File: src/rtl/seg7_scan_driver.sv
// Multiplexed 8-digit 7-segment scan driver with frame-aligned double-buffered loads.
// Loads land in a staging buffer and move to the displayed shadow only at a frame boundary.
module seg7_scan_driver #(
  parameter int NUM_DIGITS  = 8,
  parameter int REFRESH_DIV = 50000
) (
  input  logic                      CLOCK_50_i,
  input  logic                      RESET_i,
  input  logic [4*NUM_DIGITS-1:0]   data_i,
  input  logic [NUM_DIGITS-1:0]     digit_en_i,
  input  logic                      load_i,
  output logic                      load_ack_o,
  output logic                      frame_o,
  output logic [NUM_DIGITS-1:0]     an_o,
  output logic                      ca_o,
  output logic                      cb_o,
  output logic                      cc_o,
  output logic                      cd_o,
  output logic                      ce_o,
  output logic                      cf_o,
  output logic                      cg_o
);

  localparam int PW = (REFRESH_DIV > 1) ? $clog2(REFRESH_DIV) : 1;
  localparam int IW = (NUM_DIGITS > 1) ? $clog2(NUM_DIGITS) : 1;
  localparam logic [PW-1:0] PRESC_LAST = PW'(REFRESH_DIV - 1);
  localparam logic [IW-1:0] IDX_LAST   = IW'(NUM_DIGITS - 1);

  // Active-low segment pattern, bit 6 = a ... bit 0 = g.
  function automatic logic [6:0] hex_to_seg(input logic [3:0] nib);
    logic [6:0] s;
    case (nib)
      4'h0: s = 7'b0000001;
      4'h1: s = 7'b1001111;
      4'h2: s = 7'b0010010;
      4'h3: s = 7'b0000110;
      4'h4: s = 7'b1001100;
      4'h5: s = 7'b0100100;
      4'h6: s = 7'b0100000;
      4'h7: s = 7'b0001111;
      4'h8: s = 7'b0000000;
      4'h9: s = 7'b0000100;
      4'hA: s = 7'b0001000;
      4'hB: s = 7'b1100000;
      4'hC: s = 7'b0110001;
      4'hD: s = 7'b1000010;
      4'hE: s = 7'b0110000;
      default: s = 7'b0111000;
    endcase
    return s;
  endfunction

  logic [PW-1:0]             presc;
  logic [IW-1:0]             idx;
  logic                      tick;
  logic                      frame_tick;
  logic [4*NUM_DIGITS-1:0]   staging_data;
  logic [NUM_DIGITS-1:0]     staging_en;
  logic                      pending;
  logic [4*NUM_DIGITS-1:0]   shadow_data;
  logic [NUM_DIGITS-1:0]     shadow_en;
  logic [3:0]                cur_nib;
  logic                      cur_en;
  logic [NUM_DIGITS-1:0]     an_p1;
  logic [6:0]                seg_p1;
  logic                      ack_p1;
  logic                      frame_p1;

  always_comb begin
    tick       = (presc == PRESC_LAST);
    frame_tick = tick && (idx == IDX_LAST);
    cur_nib    = shadow_data[4*idx +: 4];
    cur_en     = shadow_en[idx];
  end

  // Scan timing: prescaler and digit index
  always_ff @(posedge CLOCK_50_i) begin
    if (RESET_i) begin
      presc <= '0;
      idx   <= '0;
    end else begin
      presc <= tick ? '0 : presc + 1'b1;
      if (tick)
        idx <= (idx == IDX_LAST) ? '0 : idx + 1'b1;
    end
  end

  // Load handshake: staging -> shadow only on frame_tick; a same-cycle load bypasses staging
  always_ff @(posedge CLOCK_50_i) begin
    if (RESET_i) begin
      staging_data <= '0;
      staging_en   <= '0;
      pending      <= 1'b0;
      shadow_data  <= '0;
      shadow_en    <= '0;
      ack_p1       <= 1'b0;
    end else begin
      ack_p1 <= 1'b0;
      if (frame_tick) begin
        if (load_i) begin
          shadow_data <= data_i;
          shadow_en   <= digit_en_i;
          ack_p1      <= 1'b1;
        end else if (pending) begin
          shadow_data <= staging_data;
          shadow_en   <= staging_en;
          ack_p1      <= 1'b1;
        end
        pending <= 1'b0;
      end else if (load_i) begin
        staging_data <= data_i;
        staging_en   <= digit_en_i;
        pending      <= 1'b1;
      end
    end
  end

  // Output stage: registered from current (idx, shadow), one cycle behind idx
  always_ff @(posedge CLOCK_50_i) begin
    if (RESET_i) begin
      an_p1    <= '1;
      seg_p1   <= '1;
      frame_p1 <= 1'b0;
    end else begin
      frame_p1 <= frame_tick;
      if (cur_en) begin
        an_p1  <= ~(NUM_DIGITS'(1) << idx);
        seg_p1 <= hex_to_seg(cur_nib);
      end else begin
        an_p1  <= '1;
        seg_p1 <= '1;
      end
    end
  end

  assign an_o       = an_p1;
  assign load_ack_o = ack_p1;
  assign frame_o    = frame_p1;
  assign {ca_o, cb_o, cc_o, cd_o, ce_o, cf_o, cg_o} = seg_p1;

endmodule
File: config.mk
export PLATFORM = asap7
export DESIGN_NAME = seg7_scan_driver
export DESIGN_NICKNAME = d
export VERILOG_FILES = /design/src/rtl/seg7_scan_driver.sv
export SDC_FILE = /design/constraint.sdc
export NUM_CORES = 1
export LEC_CHECK = 0
export BUFFER_PORTS_ARGS = -buffer_cell BUFx2_ASAP7_75t_R
export CAP_MARGIN = 20
export CELL_PAD_IN_SITES_DETAIL_PLACEMENT = 0
export CELL_PAD_IN_SITES_GLOBAL_PLACEMENT = 1
export CORE_MARGIN = 2
export CORE_UTILIZATION = 49
export CORNER = TC
export CTS_BUF_LIST = BUFx2_ASAP7_75t_R BUFx4_ASAP7_75t_R BUFx8_ASAP7_75t_R
export CTS_CLUSTER_DIAMETER = 30
export DETAILED_ROUTE_END_ITERATION = 10
export GPL_ROUTABILITY_DRIVEN = 0
export PLACE_DENSITY_LB_ADDON = 0.1
export SYNTH_ARGS = -nofsm -noshare
export SYNTH_HDL_FRONTEND = slang
export SYNTH_SLANG_ARGS = --single-unit
export TNS_END_PERCENT = 30
File: constraint.sdc
# times in ps, capacitances in fF
create_clock -name CLOCK_50_i -period 480 [get_ports CLOCK_50_i]
set_input_delay 24 -clock CLOCK_50_i [delete_from_list [all_inputs] [get_ports CLOCK_50_i]]
set_output_delay 24 -clock CLOCK_50_i [all_outputs]
set_load 10 [all_outputs]
**Yosys cells after proc, flatten, opt, wreduce, memory -nomap -nowiden**

Memories as Yosys holds them, arrays and structs flattened. A register that Yosys moved wholly into a read port is not among the register bits.
Index checks and enable logic that the tools add are counted.

- Flip-flop bits (word level): 110
- Latch bits: 0
- Memory bits (writable): 0
- ROM bits: 112
- Input port bits: 43
- Output and inout bits: 17
- Word-level logic and storage cells: 38
- Memories: 1

- Add/subtract/negate cells: 2
- $mul: 0
- Divide/modulo/power cells: 0
- $lt $le $gt $ge: 1
- Equal/unequal tests: 2
- Shifts and indexed selects: 2
- Muxes and demuxes: 9
- Bitwise gates (word level): 3
- Reductions and logical operators: 8

Memories:

| memory | depth | width | read ports | clocked after Yosys merged registers in | wr ports | RTL line | text |
|---|---|---|---|---|---|---|---|
| (name not given) | 16 | 7 | 1 | 1 | 0 | 32 | `case (nib)` |

Operators with widths:

| cell | number |
|---|---|
| 32-bit two-way mux | 2 |
| 32-bit by 6-bit variable part select with 4-bit output | 1 |
| 16-bit by 1-bit adder with 16-bit output, second input constant | 1 |
| 16-bit equality test, second input constant | 1 |
| 8-bit two-way mux | 2 |
| 8-bit NOT | 1 |
| 2-bit OR reduction | 4 |
| 1-bit by 3-bit << shifter with 8-bit output, first input constant | 1 |
| 3-bit by 4-bit less-than comparator with 1-bit output, second input constant | 1 |
| 2-bit AND reduction | 2 |
| 3-bit by 1-bit adder with 3-bit output, second input constant | 1 |
| 1-bit binary-select mux with 3-bit select | 1 |
| 3-bit equality test, second input constant | 1 |
| 1-bit two-way mux | 3 |
| 3-bit two-way mux | 1 |
| 1-bit NOT | 2 |
| 2-bit nonzero test | 1 |
| 1-bit logical AND | 1 |

**Logic depth before layout (Yosys ltp)**

- Depth in word-level cells: 4
- Gate-level depth with buffers: 9
- Depth with buffers taken out: 7

**Worst setup path after synthesis**

No wires, ideal clock.

- Kind: reg-to-reg
- Start point: reg presc[0]
- End point: reg shadow_en[3]
- Library setup time: 20.1 ps
- Data arrival time: 360.4 ps
- Required time: 459.9 ps
- Path slack: 99.5 ps
- Cell stages (with the launch flop): 10
- Buffers on the path: 2
- Clock period less this slack: 380.5 ps
- Path through: DFFHQNx1 -> OR3x1 -> OR2x2 -> OR5x1 -> OR4x1 -> AO21x1 -> BUFx6f -> BUFx6f -> NAND2x1 -> OA211x2

- Cells in the longest elaborated chain, start to end: 3

RTL lines:

| item | RTL line | text |
|---|---|---|
| start, declared | 53 | `logic [PW-1:0] presc;` |
| start signal, assigned | 82 | `presc <= tick ? '0 : presc + 1'b1;` |
| 16-bit equality test | 70 | `tick = (presc == PRESC_LAST);` |
| 1-bit logical AND | 71 | `frame_tick = tick && (idx == IDX_LAST);` |
| 2-bit AND reduction (no source line) | - |  |
| end signal, assigned | 102 | `shadow_en <= digit_en_i;` |
| end signal, assigned | 106 | `shadow_en <= staging_en;` |
| end, declared | 61 | `logic [NUM_DIGITS-1:0] shadow_en;` |

Every way passes these cells.
A chain may end at the register's enable or synchronous reset.

**Worst setup path in the final report**

- Start point: reg presc[0]
- End point: reg shadow_data[5]

- Cells in the longest elaborated chain, start to end: 3

RTL lines:

| item | RTL line | text |
|---|---|---|
| 16-bit equality test | 70 |  |
| 1-bit logical AND | 71 |  |
| 2-bit AND reduction (no source line) | - |  |
| end signal, assigned | 101 | `shadow_data <= data_i;` |
| end signal, assigned | 105 | `shadow_data <= staging_data;` |
| end, declared | 60 | `logic [4*NUM_DIGITS-1:0] shadow_data;` |

Every way passes these cells.

==> results.ini <==
[floorplanning]
core_area_um2 = 158
io_pins = 60
rows = 46
dieArea_um2 = 280
start_util_pct = 50.5
die_y_um = 16.7
die_width_um = 16.7

[timing]
fin_crit_sh_pct = 89.3
slew_violations = 0
layout_min_cycle_time_ps = 429
hold_slack_ps = 7.68
setup_violations = 0
worst_pin_slew_ps = 171
fmax_mhz = 2330
setup_tns_ps = 0
slew_headroom_pct = 46.5
hold_violations = 0
setup_ws_ps = 51.4
rsz0062_at_grt = false
fin_skew_ps = 5.07

[worst_setup_path]
critPathLaunchType = flop
r2r_slack_ps = 51
reg2reg_from = presc[0]
r2r_end = shadow_data[5]
path_class = reg -> reg
ff2ff_path_depth = 8
crit_required_ps = 543
crit_fanout = 25
critPathCapture = shadow_data[5]
endpoint_kind = flop
cp.arrival_ps = 492
crit_start = presc[0]

[synthesis]
synth_compound_gate_area_share_pct = 22.0
synth-seq-cells = 117
synthAdderAreaFrac_pct = 0.165
synth_simple_gate_area_share_pct = 27.7
ys_seq_area_share_pct = 42.9
synthTopCellsByArea = DFFHQNx1 (43%), OA211x2 (12%), NAND2x1 (11%)
syn-num-nets = 649
synth_cells = 606
synth_area_um2 = 79.6
synth.distinct_cells = 29
synth_top_cell_by_area = DFFHQNx1
yosysTopAreaCellShare_pct = 42.9
synth_xor_area_share_pct = 0.605
synth_comb_area_leader = simple AND/OR/NAND/NOR gates
ys_warn_count = 1
synth_area_per_cell_um2 = 0.131

[drt]
routedWlPerCell_um = 1.76
first_pass_iters = 4
viasPerCell = 6.60
ant_nets = 0
wirelength_um = 1470
drc_errors = 0
vias = 5520
drt-initial-drc-count = 162

[cts]
clk_latency_ps = 78
path_clk_slew_ps = 16
cts_root_buffer = BUFx4
clock_sinks = 117
cts_buffers = 17
cts_tree = built
post_cts_resize_count = 0
cts_buffer_depth = 2
htree_levels = 4

[placement]
numPortBuffers = 59
dpl.hpwl_um = 995
detailedPlace.worstSlack_ps = 54.9
place_area_um2 = 83.9
dp_cells = 720

[finish]
final_nets = 774
drive_gt1_share_pct = 41.8
seq_area_um2 = 34.1
synthToLayoutAreaGrowth_pct = 18.5
multi_input_area_um2 = 40.2
stdcell_count = 836
final_area_um2 = 94.2
nFillCells = 851
diodes = 0
final_util_pct = 59.8

[flow_run]
cap_viol_max_count = 0

[global_route]
grt_pass1_wl_um = 2500
grt_pass1_vias = 5309
grt_start_max_net_pins = 82
grt_overflow = 0
track_usage_pct = 6.60

[power_and_ir_drop]
irDropWorstVdd_mv = 2.22
p_leak_nw = 87.3
p_total_mw = 0.619
powerDensity_nw_per_um2 = 6560

[status]
status = finished clean

[min_path]
min_path_cells = 3
hp-class = in -> reg

-- cell usage after synthesis --
cell type,n
AO32x1,3
DFFHQNx1,117
INVx1,30
NAND3x1,1
BUFx2,35
AND4x1,8
NAND2x1,103
OA211x2,82
OA21x2,2
MAJx2,1
AND3x1,21
OR2x2,8
AO21x1,58
OR3x1,16
NAND2x2,1
AO221x1,6
AOI22x1,2
BUFx3,8
OAI21x1,2
AOI211x1,4
BUFx6f,5
OR4x1,7
NOR2x1,50
XOR2x2,2
XNOR2x2,1
AND5x1,1
OR5x1,4
AOI21x1,2
AND2x2,26
-- worst max-delay path: stages (launching register included) --
cell	delay, ps
DFFHQNx1	68
OR3x1	43
OR2x2	33
OR5x1	61
OR4x1	58
AO21x2	56
BUFx6f	39
NAND2x1	17
OA211x2	28
-- placed cells by master (no fill, tap or decap) --
master / n
BUFx4: 1
AND3x1: 21
MAJx2: 1
INVx2: 2
OR5x1: 4
AO21x1: 57
AOI22x1: 2
AO221x1: 6
AND4x1: 8
OR2x2: 8
AND2x2: 26
AND5x1: 1
XNOR2x2: 1
INVx1: 29
INVx4: 4
INVx6: 2
AO21x2: 1
OAI21x1: 2
BUFx8: 16
NAND2x2: 1
OA211x2: 82
INVx3: 5
AOI211x1: 4
BUFx6f: 6
NAND2x1: 103
NAND3x1: 1
DFFHQNx1: 117
NOR2x1: 50
BUFx2: 143
OA21x2: 2
AO32x1: 3
BUFx3: 5
OR3x1: 16
OR4x1: 7
XOR2x2: 2
AOI21x1: 2
INVx5: 3
-- report_power, final --
part           total, mW  switching [mW]  leakage [nW]  internal [mW]
sequential         0.304         0.00679          25.8          0.297
clock              0.260           0.129          5.47          0.131
combinational     0.0551          0.0241          55.9         0.0309
-- worst min path at each step --
stage,from,end,slack (ps)
after global placement,RESET_i,idx[1],52
after CTS,RESET_i,an_o[3],5
after global routing,RESET_i,an_o[3],4
after detailed placement,RESET_i,idx[1],51
final,RESET_i,an_o[3],8
after floorplan,RESET_i,idx[1],21
-- layer usage --
| metal | vias up | track usage [%] | wire [um] |
|---|---|---|---|
| M7 | - | 0 | 0 |
| M6 | 0 | 0 | 0 |
| M5 | 0 | 2.36 | 48 |
| M4 | 45 | 2.08 | 80 |
| M3 | 176 | 12.4 | 692 |
| M2 | 2947 | 15.4 | 650 |
| M1 | 2352 | - | - |
-- cell families (layout without fill, tap and decap cells) --
| group | count (synthesis) | count (layout) |
|---|---|---|
| AOI/OAI and AO/OA | 161 | 161 |
| DFF | 117 | 117 |
| buffers and inverters | 78 | 216 |
| xor gates and xnor gates | 3 | 3 |
| and+or+nand+nor | 246 | 246 |
| adders and majority gates | 1 | 1 |
-- flip-flops by register name (all words and copies together), names as in the netlist --
signal and flops:
an_o 8, frame_o 1, idx 3, load_ack_o 1, pending 1, presc 16, seg_p1 7, shadow_data 32
shadow_en 8, staging_data 32, staging_en 8
-- cell type report --
| cell class | instances | area share, % |
|---|---|---|
| clock inverters | 15 | 1.39 |
| clock buffers | 17 | 3.08 |
| inverters | 30 | 1.41 |
| repair buffers | 154 | 12.5 |
| multi-input cells | 411 | 42.6 |
| well taps | 92 | 2.85 |
| flip-flops and latches | 117 | 36.2 |
-- timing repair --
| action | CTS | global route |
|---|---|---|
| setup buffers | 0 | 0 |
| hold buffers | 84 | 0 |
| endpoints found under the hold margin | 85 | 0 |
Note: power is estimated with default switching activity, not from simulation.
